### src/rtl/c7b_biu_if.sv
// ---------------------------------------------------------------------------
// c7b_biu_if -- signal bundle between the load/store unit, the bus interface
// unit and the memory port.
//
// Groups:
//   LSU read  : lsu_biu_rd_req_ls2, lsu_biu_rd_addr_ls2 (to BIU)
//               biu_lsu_rd_ack_ls2, biu_lsu_data_valid_ls3,
//               biu_lsu_data_ls3, biu_lsu_rd_err_ls3 (from BIU)
//   LSU write : lsu_biu_wr_req_ls2, lsu_biu_wr_addr_ls2,
//               lsu_biu_wr_data_ls2, lsu_biu_wr_strb_ls2 (to BIU)
//               biu_lsu_wr_ack_ls2, biu_lsu_wr_done_ls3,
//               biu_lsu_wr_err_ls3 (from BIU)
//   Memory    : biu_mem_req, biu_mem_we, biu_mem_addr, biu_mem_wdata,
//               biu_mem_wstrb (from BIU)
//               mem_biu_gnt, mem_biu_rvalid, mem_biu_rdata,
//               mem_biu_err (to BIU)
//
// Modports:
//   slave  : the BIU itself
//   master : the environment driving the LSU and memory sides
// ---------------------------------------------------------------------------
interface c7b_biu_if;
    logic        lsu_biu_rd_req_ls2;
    logic [31:0] lsu_biu_rd_addr_ls2;
    logic        biu_lsu_rd_ack_ls2;
    logic        biu_lsu_data_valid_ls3;
    logic [63:0] biu_lsu_data_ls3;
    logic        biu_lsu_rd_err_ls3;

    logic        lsu_biu_wr_req_ls2;
    logic [31:0] lsu_biu_wr_addr_ls2;
    logic [63:0] lsu_biu_wr_data_ls2;
    logic [7:0]  lsu_biu_wr_strb_ls2;
    logic        biu_lsu_wr_ack_ls2;
    logic        biu_lsu_wr_done_ls3;
    logic        biu_lsu_wr_err_ls3;

    logic        biu_mem_req;
    logic        biu_mem_we;
    logic [31:0] biu_mem_addr;
    logic [63:0] biu_mem_wdata;
    logic [7:0]  biu_mem_wstrb;

    logic        mem_biu_gnt;
    logic        mem_biu_rvalid;
    logic [63:0] mem_biu_rdata;
    logic        mem_biu_err;

    modport slave (
        input  lsu_biu_rd_req_ls2, lsu_biu_rd_addr_ls2,
        output biu_lsu_rd_ack_ls2, biu_lsu_data_valid_ls3,
        output biu_lsu_data_ls3, biu_lsu_rd_err_ls3,
        input  lsu_biu_wr_req_ls2, lsu_biu_wr_addr_ls2,
        input  lsu_biu_wr_data_ls2, lsu_biu_wr_strb_ls2,
        output biu_lsu_wr_ack_ls2, biu_lsu_wr_done_ls3, biu_lsu_wr_err_ls3,
        output biu_mem_req, biu_mem_we, biu_mem_addr,
        output biu_mem_wdata, biu_mem_wstrb,
        input  mem_biu_gnt, mem_biu_rvalid, mem_biu_rdata, mem_biu_err
    );

    modport master (
        output lsu_biu_rd_req_ls2, lsu_biu_rd_addr_ls2,
        input  biu_lsu_rd_ack_ls2, biu_lsu_data_valid_ls3,
        input  biu_lsu_data_ls3, biu_lsu_rd_err_ls3,
        output lsu_biu_wr_req_ls2, lsu_biu_wr_addr_ls2,
        output lsu_biu_wr_data_ls2, lsu_biu_wr_strb_ls2,
        input  biu_lsu_wr_ack_ls2, biu_lsu_wr_done_ls3, biu_lsu_wr_err_ls3,
        input  biu_mem_req, biu_mem_we, biu_mem_addr,
        input  biu_mem_wdata, biu_mem_wstrb,
        output mem_biu_gnt, mem_biu_rvalid, mem_biu_rdata, mem_biu_err
    );
endinterface

### src/rtl/c7b_biu.sv
// ---------------------------------------------------------------------------
// c7b_biu -- single-outstanding bus interface unit between the LSU and a
// request/grant/response memory port.
//
// Ports:
//   clk    : sole clock, all state updates on the rising edge
//   resetn : asynchronous active-low reset
//   bus    : c7b_biu_if.slave, LSU read/write channels and memory port
//
// A read or write request is captured in IDLE (reads win, read address is
// forced to 8-byte alignment), presented on the memory port in REQ until
// granted (ack pulses in the grant cycle), and completed in RESP when the
// response arrives; the completion pulse appears one cycle later.
//
// Optional feature: define C7B_BIU_TIMEOUT_EN to add an 8-bit RESP timeout
// that completes the transaction with an error if no response arrives.
// ---------------------------------------------------------------------------
module c7b_biu (
    input logic      clk,
    input logic      resetn,
    c7b_biu_if.slave bus
);

    typedef enum logic [1:0] {IDLE, REQ, RESP} state_t;

    state_t      state_q, state_d;
    logic [31:0] addr_q, addr_d;
    logic        we_q, we_d;
    logic [63:0] wdata_q, wdata_d;
    logic [7:0]  wstrb_q, wstrb_d;
    logic [63:0] rdata_q, rdata_d;
    logic        rdValid_q, rdValid_d;
    logic        rdErr_q, rdErr_d;
    logic        wrDone_q, wrDone_d;
    logic        wrErr_q, wrErr_d;
    logic        rdAck, wrAck;
`ifdef C7B_BIU_TIMEOUT_EN
    logic [7:0]  cnt_q, cnt_d;
`endif

    // State and captured transaction registers.
    always_ff @(posedge clk or negedge resetn) begin
        if (!resetn) begin
            state_q   <= IDLE;
            addr_q    <= '0;
            we_q      <= 1'b0;
            wdata_q   <= '0;
            wstrb_q   <= '0;
            rdata_q   <= '0;
            rdValid_q <= 1'b0;
            rdErr_q   <= 1'b0;
            wrDone_q  <= 1'b0;
            wrErr_q   <= 1'b0;
`ifdef C7B_BIU_TIMEOUT_EN
            cnt_q     <= '0;
`endif
        end else begin
            state_q   <= state_d;
            addr_q    <= addr_d;
            we_q      <= we_d;
            wdata_q   <= wdata_d;
            wstrb_q   <= wstrb_d;
            rdata_q   <= rdata_d;
            rdValid_q <= rdValid_d;
            rdErr_q   <= rdErr_d;
            wrDone_q  <= wrDone_d;
            wrErr_q   <= wrErr_d;
`ifdef C7B_BIU_TIMEOUT_EN
            cnt_q     <= cnt_d;
`endif
        end
    end

    // Next-state logic; completion pulses and errors default low so they
    // last exactly one cycle, while read data holds until the next read.
    always_comb begin
        state_d   = state_q;
        addr_d    = addr_q;
        we_d      = we_q;
        wdata_d   = wdata_q;
        wstrb_d   = wstrb_q;
        rdata_d   = rdata_q;
        rdValid_d = 1'b0;
        rdErr_d   = 1'b0;
        wrDone_d  = 1'b0;
        wrErr_d   = 1'b0;
        rdAck     = 1'b0;
        wrAck     = 1'b0;
`ifdef C7B_BIU_TIMEOUT_EN
        cnt_d     = cnt_q;
`endif
        unique case (state_q)
            IDLE: begin
                if (bus.lsu_biu_rd_req_ls2) begin
                    addr_d  = {bus.lsu_biu_rd_addr_ls2[31:3], 3'b000};
                    we_d    = 1'b0;
                    state_d = REQ;
                end else if (bus.lsu_biu_wr_req_ls2) begin
                    addr_d  = bus.lsu_biu_wr_addr_ls2;
                    wdata_d = bus.lsu_biu_wr_data_ls2;
                    wstrb_d = bus.lsu_biu_wr_strb_ls2;
                    we_d    = 1'b1;
                    state_d = REQ;
                end
            end
            REQ: begin
                if (bus.mem_biu_gnt) begin
                    rdAck   = !we_q;
                    wrAck   = we_q;
                    state_d = RESP;
`ifdef C7B_BIU_TIMEOUT_EN
                    cnt_d   = '0;
`endif
                end
            end
            RESP: begin
                if (bus.mem_biu_rvalid) begin
                    state_d = IDLE;
                    if (we_q) begin
                        wrDone_d = 1'b1;
                        wrErr_d  = bus.mem_biu_err;
                    end else begin
                        rdValid_d = 1'b1;
                        rdErr_d   = bus.mem_biu_err;
                        rdata_d   = bus.mem_biu_rdata;
                    end
                end
`ifdef C7B_BIU_TIMEOUT_EN
                // A missing response becomes an error completion, data 0.
                else if (cnt_q == 8'hFF) begin
                    state_d = IDLE;
                    if (we_q) begin
                        wrDone_d = 1'b1;
                        wrErr_d  = 1'b1;
                    end else begin
                        rdValid_d = 1'b1;
                        rdErr_d   = 1'b1;
                        rdata_d   = '0;
                    end
                end else begin
                    cnt_d = cnt_q + 8'd1;
                end
`endif
            end
            default: state_d = IDLE;
        endcase
    end

    assign bus.biu_mem_req            = (state_q == REQ);
    assign bus.biu_mem_we             = we_q;
    assign bus.biu_mem_addr           = addr_q;
    assign bus.biu_mem_wdata          = wdata_q;
    assign bus.biu_mem_wstrb          = wstrb_q;
    assign bus.biu_lsu_rd_ack_ls2     = rdAck;
    assign bus.biu_lsu_wr_ack_ls2     = wrAck;
    assign bus.biu_lsu_data_valid_ls3 = rdValid_q;
    assign bus.biu_lsu_data_ls3       = rdata_q;
    assign bus.biu_lsu_rd_err_ls3     = rdErr_q;
    assign bus.biu_lsu_wr_done_ls3    = wrDone_q;
    assign bus.biu_lsu_wr_err_ls3     = wrErr_q;

endmodule

### src/flat_wrapper.sv
// flat-port wrapper written by rule: the top's interface ports become plain ports
module c7b_biu_flat 
  (clk, resetn, bus_lsu_biu_rd_req_ls2, bus_lsu_biu_rd_addr_ls2, bus_biu_lsu_rd_ack_ls2, bus_biu_lsu_data_valid_ls3, bus_biu_lsu_data_ls3, bus_biu_lsu_rd_err_ls3, bus_lsu_biu_wr_req_ls2, bus_lsu_biu_wr_addr_ls2, bus_lsu_biu_wr_data_ls2, bus_lsu_biu_wr_strb_ls2, bus_biu_lsu_wr_ack_ls2, bus_biu_lsu_wr_done_ls3, bus_biu_lsu_wr_err_ls3, bus_biu_mem_req, bus_biu_mem_we, bus_biu_mem_addr, bus_biu_mem_wdata, bus_biu_mem_wstrb, bus_mem_biu_gnt, bus_mem_biu_rvalid, bus_mem_biu_rdata, bus_mem_biu_err);
  c7b_biu_if bus_i ();
  input logic clk;
  input logic resetn;
  input wire logic [$bits(bus_i.lsu_biu_rd_req_ls2)-1:0] bus_lsu_biu_rd_req_ls2;
  input wire logic [$bits(bus_i.lsu_biu_rd_addr_ls2)-1:0] bus_lsu_biu_rd_addr_ls2;
  output wire logic [$bits(bus_i.biu_lsu_rd_ack_ls2)-1:0] bus_biu_lsu_rd_ack_ls2;
  output wire logic [$bits(bus_i.biu_lsu_data_valid_ls3)-1:0] bus_biu_lsu_data_valid_ls3;
  output wire logic [$bits(bus_i.biu_lsu_data_ls3)-1:0] bus_biu_lsu_data_ls3;
  output wire logic [$bits(bus_i.biu_lsu_rd_err_ls3)-1:0] bus_biu_lsu_rd_err_ls3;
  input wire logic [$bits(bus_i.lsu_biu_wr_req_ls2)-1:0] bus_lsu_biu_wr_req_ls2;
  input wire logic [$bits(bus_i.lsu_biu_wr_addr_ls2)-1:0] bus_lsu_biu_wr_addr_ls2;
  input wire logic [$bits(bus_i.lsu_biu_wr_data_ls2)-1:0] bus_lsu_biu_wr_data_ls2;
  input wire logic [$bits(bus_i.lsu_biu_wr_strb_ls2)-1:0] bus_lsu_biu_wr_strb_ls2;
  output wire logic [$bits(bus_i.biu_lsu_wr_ack_ls2)-1:0] bus_biu_lsu_wr_ack_ls2;
  output wire logic [$bits(bus_i.biu_lsu_wr_done_ls3)-1:0] bus_biu_lsu_wr_done_ls3;
  output wire logic [$bits(bus_i.biu_lsu_wr_err_ls3)-1:0] bus_biu_lsu_wr_err_ls3;
  output wire logic [$bits(bus_i.biu_mem_req)-1:0] bus_biu_mem_req;
  output wire logic [$bits(bus_i.biu_mem_we)-1:0] bus_biu_mem_we;
  output wire logic [$bits(bus_i.biu_mem_addr)-1:0] bus_biu_mem_addr;
  output wire logic [$bits(bus_i.biu_mem_wdata)-1:0] bus_biu_mem_wdata;
  output wire logic [$bits(bus_i.biu_mem_wstrb)-1:0] bus_biu_mem_wstrb;
  input wire logic [$bits(bus_i.mem_biu_gnt)-1:0] bus_mem_biu_gnt;
  input wire logic [$bits(bus_i.mem_biu_rvalid)-1:0] bus_mem_biu_rvalid;
  input wire logic [$bits(bus_i.mem_biu_rdata)-1:0] bus_mem_biu_rdata;
  input wire logic [$bits(bus_i.mem_biu_err)-1:0] bus_mem_biu_err;
  assign bus_i.lsu_biu_rd_req_ls2 = bus_lsu_biu_rd_req_ls2;
  assign bus_i.lsu_biu_rd_addr_ls2 = bus_lsu_biu_rd_addr_ls2;
  assign bus_biu_lsu_rd_ack_ls2 = bus_i.biu_lsu_rd_ack_ls2;
  assign bus_biu_lsu_data_valid_ls3 = bus_i.biu_lsu_data_valid_ls3;
  assign bus_biu_lsu_data_ls3 = bus_i.biu_lsu_data_ls3;
  assign bus_biu_lsu_rd_err_ls3 = bus_i.biu_lsu_rd_err_ls3;
  assign bus_i.lsu_biu_wr_req_ls2 = bus_lsu_biu_wr_req_ls2;
  assign bus_i.lsu_biu_wr_addr_ls2 = bus_lsu_biu_wr_addr_ls2;
  assign bus_i.lsu_biu_wr_data_ls2 = bus_lsu_biu_wr_data_ls2;
  assign bus_i.lsu_biu_wr_strb_ls2 = bus_lsu_biu_wr_strb_ls2;
  assign bus_biu_lsu_wr_ack_ls2 = bus_i.biu_lsu_wr_ack_ls2;
  assign bus_biu_lsu_wr_done_ls3 = bus_i.biu_lsu_wr_done_ls3;
  assign bus_biu_lsu_wr_err_ls3 = bus_i.biu_lsu_wr_err_ls3;
  assign bus_biu_mem_req = bus_i.biu_mem_req;
  assign bus_biu_mem_we = bus_i.biu_mem_we;
  assign bus_biu_mem_addr = bus_i.biu_mem_addr;
  assign bus_biu_mem_wdata = bus_i.biu_mem_wdata;
  assign bus_biu_mem_wstrb = bus_i.biu_mem_wstrb;
  assign bus_i.mem_biu_gnt = bus_mem_biu_gnt;
  assign bus_i.mem_biu_rvalid = bus_mem_biu_rvalid;
  assign bus_i.mem_biu_rdata = bus_mem_biu_rdata;
  assign bus_i.mem_biu_err = bus_mem_biu_err;
  c7b_biu u_core (.clk(clk), .resetn(resetn), .bus(bus_i));
endmodule
### config.mk
export PLATFORM = ihp-sg13g2
export DESIGN_NAME = c7b_biu_flat
export DESIGN_NICKNAME = d
export VERILOG_FILES = /design/src/rtl/c7b_biu_if.sv /design/src/rtl/c7b_biu.sv /design/src/flat_wrapper.sv
export SDC_FILE = /design/constraint.sdc
export NUM_CORES = 1
export LEC_CHECK = 0
export BUFFER_PORTS_ARGS = -buffer_cell sg13g2_buf_4
export CAP_MARGIN = 30
export CORE_ASPECT_RATIO = 1.1
export CORE_MARGIN = 20
export CORE_UTILIZATION = 40
export DETAILED_ROUTE_END_ITERATION = 7
export PLACE_DENSITY = 0.86
export SKIP_CTS_REPAIR_TIMING = 1
export SLEW_MARGIN = 20
export SYNTH_ARGS = -nofsm -noshare
export SYNTH_HDL_FRONTEND = slang
export SYNTH_SLANG_ARGS = --single-unit
export TNS_END_PERCENT = 5
### constraint.sdc
create_clock -name clk -period 1.2 [get_ports clk]
set_clock_uncertainty 0.15 [all_clocks]
set_input_delay 0.24 -clock clk [delete_from_list [all_inputs] [get_ports clk]]
set_output_delay 0.24 -clock clk [all_outputs]
set_load 0.05 [all_outputs]
# Yosys cells after proc, flatten, opt, wreduce, memory -nomap -nowiden
# Index checks and enable logic that the tools add are counted.
dict set report word_totals {
  reg_bits 175
  latch_bits 0
  ramBits 0
  rom_bits 0
  input_bits 207
  out_inout_bits 176
  word_cells 49
  memories 0
}
dict set report classes {
  n_addsub 0
  mul 0
  div 0
  magnitude_cmp 0
  eq_ne 5
  shift 0
  mux 25
  bitwise 2
  n_reduce_logical 7
}
# operator n
set ops {}
lappend ops {{32-bit 2-to-1 mux} 2}
lappend ops {{1-bit 2-to-1 mux} 18}
lappend ops {{3-bit AND reduction} 3}
lappend ops {{2-bit 2-to-1 mux} 4}
lappend ops {{2-bit one-hot mux with 3 select lines} 1}
lappend ops {{3-bit != test (second input constant)} 1}
lappend ops {{2-bit by 1-bit == test with 1-bit output (second input constant)} 1}
lappend ops {{2-bit == test (second input constant)} 1}
lappend ops {{2-bit logical NOT} 1}
lappend ops {{2-bit by 1-bit != test with 1-bit output (second input constant)} 1}
lappend ops {{2-bit != test (second input constant)} 1}
lappend ops {{1-bit NOT} 2}
lappend ops {{2-bit AND reduction} 1}
lappend ops {{2-bit nonzero test} 1}
lappend ops {{1-bit logical NOT} 1}

# Depth between registers and ports, before layout
# Gate-level depths: netlist (run 1).
dict set report logic_depth {
  word_depth 3
  ltp_mapped 6
  depth_no_buf 3
}

# Worst setup path after synthesis (run 1)
# No wires, ideal clock.
dict set report synth_path {
  kind {register to output}
  start {reg u_core.state_q[0]}
  end {out bus_biu_lsu_rd_ack_ls2}
  t_arrival_ns 1.136
  required_time_ns 0.810
  setup_slack_ns -0.326
  path_stages_with_launch 4
  path_buffers 0
  cell_sequence {dfrbpq_1 -> nor2b_1 -> nand2_1 -> nor2_1}
}
dict set report synth_via {
  elab_chain_cells 2
}
# item line
set synth_rtl {}
lappend synth_rtl {{from (decl)} c7b_biu.sv:26} ;# state_t state_q, state_d;
lappend synth_rtl {{from (signal assigned)} c7b_biu.sv:58} ;# state_q <= state_d;
lappend synth_rtl {{2-bit by 1-bit == test with 1-bit output} -}
lappend synth_rtl {{via bus_biu_mem_req} flat_wrapper.sv:20} ;# output wire logic [$bits(bus_i.biu_mem_req)-1:0] bus_biu_mem_req;
lappend synth_rtl {{1-bit 2-to-1 mux} c7b_biu.sv:92} ;# unique case (state_q)
lappend synth_rtl {{to (decl)} flat_wrapper.sv:9} ;# output wire logic [$bits(bus_i.biu_lsu_rd_ack_ls2)-1:0] bus_biu_lsu_rd_ack_ls2;
# The timed path passes the listed nets, and every way through them passes these cells.

# Worst setup path after layout (run 1)
dict set report layout_path {
  start {reg u_core.state_q[0]}
  end {out bus_biu_lsu_rd_ack_ls2}
}
dict set report layout_via {
  elab_chain_cells 2
}
# item line
set layout_rtl {}
lappend layout_rtl {{2-bit by 1-bit == test with 1-bit output} c7b_biu.sv:92}
lappend layout_rtl {{1-bit 2-to-1 mux} c7b_biu.sv:92}
# No other way between the ends.

==> results of run 1 <==
-- metrics by stage --
stage	power, W	instance area, sq um	hold slack (ns)	std cells
after CTS	0.0307	20600	-0.129	927
after global placement	0.0245	19000	0.137	863
after detailed placement	0.0247	19000	0.148	863
after global routing	0.0323	23000	0.00322	1074
final	0.0314	23000	0.0172	1074
after floorplan	0.0198	12900	0.171	423
-- critical path: stages (launching register included) --
cell and delay [ns]:
dfrbpq_2 0.20, nor2b_2 0.13, nand2_2 0.09, nor2_2 0.08, buf_8 0.10
-- where the power goes --
part	internal (W)	total [W]	switching [W]
logic	0.00542	0.0124	0.00701
clock network	0.00399	0.00594	0.00195
registers	0.0118	0.0130	0.00121
total	0.0212	0.0314	0.0102
-- cells in the mapped netlist --
| cell | number | share of area [%] |
|---|---|---|
| buf_4 | 1 | 0.11 |
| buf_2 | 5 | 0.35 |
| o21ai_1 | 7 | 0.49 |
| buf_16 | 5 | 1.8 |
| nand3b_1 | 2 | 0.20 |
| or2_2 | 1 | 0.084 |
| mux2_1 | 188 | 26 |
| dfrbpq_1 | 175 | 66 |
| buf_8 | 10 | 1.8 |
| nor2b_1 | 1 | 0.070 |
| nand2_1 | 2 | 0.11 |
| nor2_2 | 3 | 0.25 |
| nor2_1 | 4 | 0.22 |
| inv_1 | 4 | 0.17 |
| nand2b_1 | 3 | 0.21 |
| buf_1 | 3 | 0.17 |
| a22oi_1 | 1 | 0.084 |
| and2_1 | 2 | 0.14 |
| mux2_2 | 6 | 0.93 |
-- area by class of cell --
type | instances | area (sq um)
sequential | 175 | 8580
multi-input combinational | 220 | 3790
inverter | 4 | 21.8
clock buffer | 49 | 1500
timing repair buffer | 611 | 9080
fill | 1112 | 8600
clock inverter | 15 | 81.6
-- layer usage --
layer   vias to the layer above  GRT usage (%)
Metal2                     2916           23.1
Metal3                      140           14.3
Metal5                        -              0
Metal4                        0          0.213
Metal1                     2943              -
-- cell usage in the layout (no fill, tap or decap) --
master | Yosys | routed
o21ai_1 | 7 | 7
nand2_2 | 0 | 1
inv_1 | 4 | 19
or2_2 | 1 | 1
mux2_2 | 6 | 6
dfrbpq_1 | 175 | 173
buf_8 | 10 | 60
a22oi_1 | 1 | 1
nand3b_1 | 2 | 2
buf_16 | 5 | 17
nor2_2 | 3 | 5
nand2b_1 | 3 | 3
dlygate4sd3_1 | 0 | 145
and2_1 | 2 | 2
mux2_1 | 188 | 188
buf_4 | 1 | 388
nand2_1 | 2 | 1
nor2b_2 | 0 | 1
dfrbpq_2 | 0 | 2
nor2_1 | 4 | 2
buf_1 | 3 | 32
buf_2 | 5 | 18
-- state kept, by name (all words and copies together), names as in the netlist --
name	cells
u_core.bus.biu_lsu_wr_done_ls3	1
u_core.bus.biu_mem_addr	32
u_core.bus.biu_mem_wstrb	8
u_core.bus.biu_mem_wdata	64
u_core.state_q	2
u_core.bus.biu_lsu_rd_err_ls3	1
u_core.bus.biu_lsu_data_valid_ls3	1
u_core.bus.biu_mem_we	1
u_core.bus.biu_lsu_data_ls3	64
u_core.bus.biu_lsu_wr_err_ls3	1
-- worst min path at each step --
stage	startpoint	endpoint	slack, ns
floorplan	bus_mem_biu_rvalid	u_core.state_q[1]	0.17
CTS	bus_mem_biu_err	u_core.bus.biu_lsu_wr_err_ls3	-0.13
global route	resetn	u_core.bus.biu_lsu_data_ls3[25]	0.003
global placement	u_core.bus.biu_mem_addr[1]	u_core.bus.biu_mem_addr[1]	0.14
finish	bus_lsu_biu_rd_addr_ls2[3]	u_core.bus.biu_mem_addr[3]	0.02
detailed placement	u_core.bus.biu_mem_addr[0]	u_core.bus.biu_mem_addr[0]	0.15
-- cells by family (layout without fill, tap and decap cells) --
group / Yosys count / count (layout)
flip-flops: 175 / 175
multiplexers: 194 / 194
AND/OR/NAND/NOR: 18 / 18
buffers and inverters: 28 / 679
AO/OA/AOI/OAI: 8 / 8
==> summary.txt, run 1 <==
Synthesis
  • XOR/XNOR Fraction of Synth Area: 0%
  • Syn Inst Count: 423
  • Distinct cells, synth: 19
  • Multiplexer share of the synthesized area: 27.3%
  • Syn Area/Cell: approximately 30 sq um
  • Post-synthesis compound-gate area fraction: 0.576%
  • Simple-gate share of the synthesized area: 1.29%
  • Mapped Area: 12,900 sq um
  • Post-Syn Nets: 630
  • Main combinational cell family by area after synthesis: multiplexers
  • Ys Warns: 1
  • Seq cells post-synth: 175
  • Sequential fraction of the synthesis area: 66.4%

Power
  • PD cells: about 1400 nW/um^2
  • Pleak: 850 nW
  • Worst VDD drop: roughly 13 mV

Timing
  • Final hold vios: 0
  • Post-route setup slack: -0.160 ns
  • Unrepaired setup endpoints after global routing: yes
  • Worst-margin pin slew: 0.244 ns
  • Slew Viols, Final: 0
  • Final period util: 113%
  • Setup TNS: -1.85 ns
  • Max-fanout violation count: 1
  • Rel. slew slack: 90.3%
  • Fmax: 0.736 GHz
  • # setup viols final: 48
  • Fin crit period: 1.36 ns

Place
  • Pre-CTS WS: -0.0535 ns
  • Final Wtd Congestion: 0.621
  • IO buf count: around 380
  • Detail Placement HPWL: approximately 28 mm

Hold path
  • Hold path depth: 3
  • Hold Path Class: in2reg

Routing
  • DRT antenna net count: 0
  • Initial DRT Pass Iterations: 4
  • DRT iter0 DRCs: approximately 350
  • Metal3 wire length: between 15 and 20 mm
  • DRC: 0
  • Top sig layer: Metal4
  • Drt total wl: between 40 and 50 mm
  • Vias: around 6,000
  • Vias per inst: roughly 5.6
  • Routed len/inst: roughly 39 microns
  • Wire length on Metal4: 894 microns
  • Metal2 Wirelength: between 20 and 25 mm

Setup path
  • Worst R2R Path Depth: 7
  • Flop2flop setup slack: around 0.010 ns
  • Critical Path Start: u_core.state_q[0]
  • Worst setup EP type: output pin
  • Arrival @ worst endpoint: between 0.9 and 1 ns
  • CP Launch Type: flip-flop
  • Reg2reg start: u_core.state_q[0]
  • Worst-path maximum fanout: 5
  • Critical R2R Capture: u_core.bus.biu_mem_wstrb[6]
  • WP data required: slightly above 0.8 ns
  • Worst Setup EP: bus_biu_lsu_rd_ack_ls2
  • CP Class: reg2out

Clock network
  • CTS max path bufs: 3
  • Worst-skew pair later-pin latency: 0.36 ns
  • CTS buffer count: 49
  • CTS tree: done
  • Clk root buf: buf_8
  • Clock H-tree levels: 5
  • Clock-pin transition on the worst setup and hold timing paths: about 0.030 ns
  • # clock sinks: roughly 180

Floorplanning
  • Initial Util: between 40% and 50%
  • Die Ht: 228 microns
  • Core Rows: just under 50
  • Die ar.: 48,300 sq um
  • I/O pins: 383
  • Tapcells inserted: 0
  • Core area: about 32,000 sq um
  • Chip width: 211 microns

Job
  • MaxCap Viol Count: 0

Global routing
  • First-pass GRT wire length: roughly 48 mm
  • Initial antenna violation count: 0
  • GRT Util Overall: under 10%
  • Vias in the first global route: approximately 5,700
  • Pin count of the biggest net entering global routing: 17
  • Total grt overflow: 0

Final layout
  • NumNets Final: around 1,300
  • Final core occ: 72.8%
  • Area Growth Syn to Fin: 78.5%
  • Number of diodes: 0
  • Share of layout cells above drive strength 1: roughly 46%

Status
  • Failing checks: max-fanout violations, negative setup slack
  • Run status: complete, but fails checks
(Power assumes the default switching activity.)
==> run 2, diff against run 1 <==
- CORE_UTILIZATION: 40 -> 43
- PLACE_DENSITY: 0.86 -> 0.91
- RECOVER_POWER: not set -> 100
==> run 2 against run 1 <==
Against the previous run:
- final area up 0.34%
- fmax down 1.6%
- via count up 5.8%
- the run still ends with max-fanout violations, negative setup slack unresolved
- register-to-register slack worse by 0.18 ns
- non-clock buffer count up 13
- sequential share of layout area down 0.13 points
- core utilization up 6.2 points
- critical path type unchanged
- flip-flop and latch count unchanged
- critical path depth up 1
- clock power up 2%
==> summary.txt, run 2 (synthesized netlist as in run 1, its figures left out) <==
Status
  • Run status: complete, but fails checks
  • Failing checks: max-fanout violations, negative setup slack

Clock network
  • CTS max path bufs: 3
  • Clk root buf: buf_8
  • CTS buffer count: between 40 and 50
  • Clock-pin transition on the worst setup and hold timing paths: 0.03 ns
  • # clock sinks: between 150 and 200
  • CTS tree: done
  • Clock H-tree levels: 5
  • Worst-skew pair later-pin latency: 0.37 ns

Power
  • Pleak: 701 nW
  • Sequential power share: between 40% and 50%
  • PD cells: approximately 1400 nW/um^2
  • Design Power: 0.0318 W
  • Sw Ratio: 33.2%
  • Worst VDD drop: around 28 mV
  • Net Sw Power: between 0.01 and 0.015 W
  • Comb pwr share: between 30% and 40%
  • Clk pwr share: between 10% and 20%
  • Pint: roughly 0.021 W

Job
  • MaxCap Viol Count: 0

Final layout
  • NumNets Final: ~1,300
  • Area of the multi-input gates: ~3800 sq um
  • Share of layout cells above drive strength 1: 44.3%
  • Area Growth Syn to Fin: 79.1%
  • Fill count: 907
  • Most frequent cells in the layout: buf_4 (388), mux2_1 (188), dfrbpq_1 (173)
  • Number of diodes: 0
  • Sequential standard cell area: ~8600 sq um
  • Leading cell type in the layout, fill and taps excluded: buf_4

Setup path
  • WP data required: roughly 0.81 ns
  • CP Launch Type: flip-flop
  • Cell family contributing the most delay on the critical path: simple AND/OR/NAND/NOR gates
  • CP Class: reg2out
  • Worst setup EP type: output pin
  • Crit-path most repeated cell: buf_8
  • Worst path cell trace: buf_8 -> nor2b_2 -> nand2_2 -> nor2_2 -> buf_8
  • CP Buf/Inv Count: 2
  • Slowest cell on the critical path: dfrbpq_2
  • Arrival @ worst endpoint: 0.99 ns
  • Max incr delay on CP: roughly 0.19 ns
  • Worst-path maximum fanout: 3

Place
  • Pre-CTS WS: -0.117 ns
  • Detail Placement HPWL: roughly 29 mm
  • Final Wtd Congestion: approximately 0.63
  • IO buf count: about 380

Timing
  • Post-route setup slack: -0.181 ns
  • Unrepaired setup endpoints after global routing: yes
  • # setup viols final: between 100 and 150
  • WHS: roughly 0.017 ns
  • Slew Viols, Final: 0
  • Rel. slew slack: about 90%
  • Fin crit period: 1.38 ns
  • Worst-margin pin slew: between 0.2 and 0.3 ns
  • Fmax: 0.724 GHz
  • Final period util: 115%
  • Final hold vios: 0
  • Max-fanout violation count: 1

Routing
  • Routed len/inst: approximately 42 microns
  • DRT antenna net count: 0
  • DRC: 0
  • DRT iter0 DRCs: about 360
  • Drt total wl: roughly 45 mm
  • Metal3 wire length: 17.8 mm
  • Initial DRT Pass Iterations: 4
  • Wire length on Metal4: 1.47 mm
  • Metal2 Wirelength: between 20 and 30 mm
  • Vias: ~6,300
  • Vias per inst: 5.84

Global routing
  • First-pass GRT wire length: 50.3 mm
  • Total grt overflow: 0
  • Vias in the first global route: 5,729
  • Initial antenna violation count: 0
  • Pin count of the biggest net entering global routing: 17
  • GRT Util Overall: 10.3%

Floorplanning
  • Core area: ~29,000 sq um
  • Die ar.: 45,500 sq um
  • Core Rows: 47
  • Initial Util: roughly 44%
  • Tapcells inserted: 0
  • Die Ht: between 200 and 250 microns
  • Chip width: ~210 microns
  • I/O pins: 383

Hold path
  • Hold Path Class: in2reg
-- run 2: area by class of cell --
| class | instances | share of cell area (%) |
|---|---|---|
| Multi-Input combinational cell | 220 | 16.4 |
| Inverter | 4 | 0.0941 |
| Clock buffer | 49 | 6.50 |
| Sequential cell | 175 | 37.1 |
| Timing Repair Buffer | 624 | 39.6 |
| Clock inverter | 15 | 0.353 |
-- run 2: power by group through the flow --
stage	clock, W	combinational (W)	sequential [W]
6_report	0.00605	0.0126	0.0131
5_1_grt	0.00636	0.0130	0.0133
4_1_cts	0.00598	0.0119	0.0129
3_5_place_dp	0	0.0119	0.0129
3_3_place_gp	0	0.0117	0.0128
2_1_floorplan	0	0.00263	0.0172
-- run 2: worst register-to-register path, stage by stage, from the launching register on --
cell,delay (ns)
dfrbpq_2,0.18
buf_1,0.10
nand3b_1,0.16
nor2_2,0.13
buf_8,0.12
buf_16,0.08
buf_1,0.12
mux2_1,0.20
-- run 2: metrics by stage --
stage / instances / TNS, ns / util, % / cell area [sq um]
after floorplan: 423 / 0 / - / 12900
after global placement: 860 / -3.15 / 64.9 / 19000
after global routing: 1087 / -16.01 / 79.1 / 23100
after detailed placement: 860 / -4.31 / 64.9 / 19000
after CTS: 924 / -1.90 / 70.3 / 20600
final: 1087 / -5.88 / 79.1 / 23100
-- run 2: final timing paths --
kind                            slack, ns                         from                         endpoint  cells past startpoint
worst max-delay path                -0.18            u_core.state_q[1]           bus_biu_lsu_rd_ack_ls2                      5
worst min-delay path                 0.02  bus_lsu_biu_rd_addr_ls2[26]      u_core.bus.biu_mem_addr[26]                      3
worst max register to register      -0.17            u_core.state_q[0]  u_core.bus.biu_lsu_data_ls3[38]                      7
worst min register to register       0.15   u_core.bus.biu_mem_addr[0]       u_core.bus.biu_mem_addr[0]                      2
max in group asynchronous            0.09                       resetn       u_core.bus.biu_mem_addr[3]                      4
min in group asynchronous            0.18                       resetn     u_core.bus.biu_mem_wdata[17]                      2
-- run 2: routing by layer --
layer	vias up	global-route usage (%)	part of all wire [%]
Metal3	194	15.9	39
Metal2	3193	26.5	57
Metal5	-	0	0
Metal4	0	0.0885	3.2
Metal1	2961	-	-
==> run 3, diff against run 2 <==
- PLACE_DENSITY: 0.91 -> 0.77
==> run 3 against run 2 <==
Against the previous run:
- the run still ends with max-fanout violations, negative setup slack unresolved
- critical path depth unchanged
- core utilization decreased by 0.15 points
- highest routed layer unchanged
- final area decreased by 0.19%
- clock-buffer cell count unchanged
- largest power group unchanged
- flip-flop and latch count unchanged
- worst setup slack improved by 0.012 ns
==> summary.txt, run 3 (synthesized netlist as in run 1, its figures left out) <==
Floorplanning
  • I/O pins: ~380
  • Chip width: around 210 microns
  • Core area: between 20,000 and 30,000 sq um
  • Tapcells inserted: 0
  • Core Rows: 47
  • Die ar.: between 40,000 and 50,000 sq um
  • Die Ht: between 200 and 250 microns
  • Initial Util: 44.1%

Power
  • PD cells: roughly 1400 nW/um^2
  • Worst VDD drop: 15.3 mV
  • Sequential power share: around 41%
  • Comb pwr share: roughly 40%
  • Pleak: slightly above 700 nW
  • Net Sw Power: between 0.01 and 0.015 W
  • Clk pwr share: between 10% and 20%
  • Sw Ratio: between 30% and 40%
  • Pint: 0.0213 W

Timing
  • Worst-margin pin slew: between 0.2 and 0.3 ns
  • # setup viols final: 98
  • Final period util: 114%
  • Max-fanout violation count: 1
  • Slew Viols, Final: 0
  • Fmax: between 0.7 and 0.8 GHz
  • Post-route setup slack: -0.170 ns
  • Unrepaired setup endpoints after global routing: yes
  • Final hold vios: 0
  • Fin crit period: between 1 and 1.5 ns
  • Rel. slew slack: between 80% and 90%

Clock network
  • Clock H-tree levels: 5
  • # clock sinks: roughly 180
  • Worst-skew pair later-pin latency: around 0.37 ns
  • CTS buffer count: 49
  • Clock-pin transition on the worst setup and hold timing paths: approximately 0.030 ns
  • CTS max path bufs: 3
  • Clk root buf: buf_8
  • CTS tree: done

Routing
  • Wire length on Metal4: a little under 700 microns
  • Initial DRT Pass Iterations: 4
  • Drt total wl: between 40 and 50 mm
  • Vias per inst: between 5 and 6
  • DRC: 0
  • DRT antenna net count: 0
  • Routed len/inst: 37.0 microns
  • Metal3 wire length: 16.0 mm
  • Metal2 Wirelength: approximately 23 mm
  • Vias: 5,947
  • DRT iter0 DRCs: ~230

Setup path
  • Arrival @ worst endpoint: between 0.9 and 1 ns
  • Max incr delay on CP: about 0.19 ns
  • Flop2flop setup slack: -0.03 ns
  • Critical Path Start: u_core.state_q[1]
  • WP data required: 0.81 ns
  • Worst path cell trace: buf_8 -> nor2b_2 -> nand2_2 -> nor2_2 -> buf_8
  • Cell family contributing the most delay on the critical path: simple AND/OR/NAND/NOR gates
  • Reg2reg start: u_core.state_q[1]
  • CP Buf/Inv Count: 2
  • Crit-path most repeated cell: buf_8
  • Worst setup EP type: output pin
  • CP Launch Type: flip-flop
  • Slowest cell on the critical path: dfrbpq_2
  • CP Class: reg2out
  • Worst-path maximum fanout: 3

Global routing
  • First-pass GRT wire length: between 40 and 50 mm
  • Metal4 usage: 0%
  • Vias in the first global route: between 5,000 and 6,000
  • GRT Util Overall: about 9.8%
  • Initial antenna violation count: 0
  • Grt Metal3 use: 15.0%
  • GR Util Metal2: between 20% and 30%
  • Pin count of the biggest net entering global routing: 17
  • Grt peak-use layer: Metal2
  • Total grt overflow: 0

Final layout
  • Final instance area: between 20,000 and 25,000 sq um
  • Area Growth Syn to Fin: 78.8%
  • Fill count: around 880
  • Leading cell type in the layout, fill and taps excluded: buf_4
  • NumNets Final: about 1,300
  • Most frequent cells in the layout: buf_4 (386), mux2_1 (188), dfrbpq_1 (173)
  • Finished Layout Cells: approximately 1,100
  • Number of diodes: 0
  • Final core occ: roughly 80%
  • Share of layout cells above drive strength 1: 44.2%

Hold path
  • Hold_sp: bus_lsu_biu_rd_addr_ls2[29]
  • Hold Path Class: in2reg

Place
  • Detail Placement HPWL: roughly 29 mm
  • IO buf count: around 380
  • Placed instance area: about 19,000 sq um
  • Pre-CTS WS: -0.0630 ns
  • Placed cell count: 854
  • Final Wtd Congestion: a little over 0.6

Job
  • MaxCap Viol Count: 0

Status
  • Failing checks: max-fanout violations, negative setup slack
  • Run status: complete, but fails checks
==> run 3: cell count changes in the layout (fill, tap and decap cells not counted) <==
cell,change
buf_1,-3
buf_16,-2
buf_2,-4
buf_4,-2
buf_8,+5
dlygate4sd3_1,+1
==> run 3: area by class of cell <==
type	instances	area, sq um	area share (%)
clock buffers	49	1500	6.52
clock inverters	15	81.6	0.354
inverters	4	21.8	0.0943
multi-input cells	220	3790	16.4
flip-flops and latches	175	8580	37.2
repair buffers	619	9110	39.5
==> run 3: worst min-delay path: stages <==
cell	delay, ns
buf_4	0.06
mux2_1	0.09
mux2_1	0.09
==> run 3: routing by layer <==
metal	part of all wire [%]	vias to the layer above
Metal1	-	2956
Metal3	40	92
Metal2	58	2899
Metal5	0	-
Metal4	1.7	0
==> run 3: power by group through the flow <==
stage          Sequential (W)  Clock [W]  Combinational, W
6_report               0.0130    0.00590            0.0125
5_1_grt                0.0132    0.00622            0.0129
4_1_cts                0.0129    0.00590            0.0119
3_5_place_dp           0.0129          0            0.0119
3_3_place_gp           0.0129          0            0.0117
2_1_floorplan          0.0172          0           0.00263
==> run 3: metrics by stage <==
stage	TNS, ns	hold WS (ns)	power, W
global placement	-2.23	0.136	0.0246
finish	-3.18	0.0175	0.0314
floorplan	0	0.171	0.0198
global route	-7.41	-0.00666	0.0324
CTS	-0.620	-0.147	0.0307
detailed placement	-2.30	0.143	0.0248
==> run 3: final timing paths <==
path | endpoint | cells after the start
min in group asynchronous | u_core.bus.biu_mem_addr[26] | 2
min reg2reg | u_core.bus.biu_mem_addr[2] | 2
max in group asynchronous | u_core.bus.biu_lsu_data_ls3[19] | 4
min | u_core.bus.biu_mem_addr[29] | 3
max | bus_biu_lsu_rd_ack_ls2 | 5
max reg2reg | u_core.bus.biu_mem_wdata[28] | 7
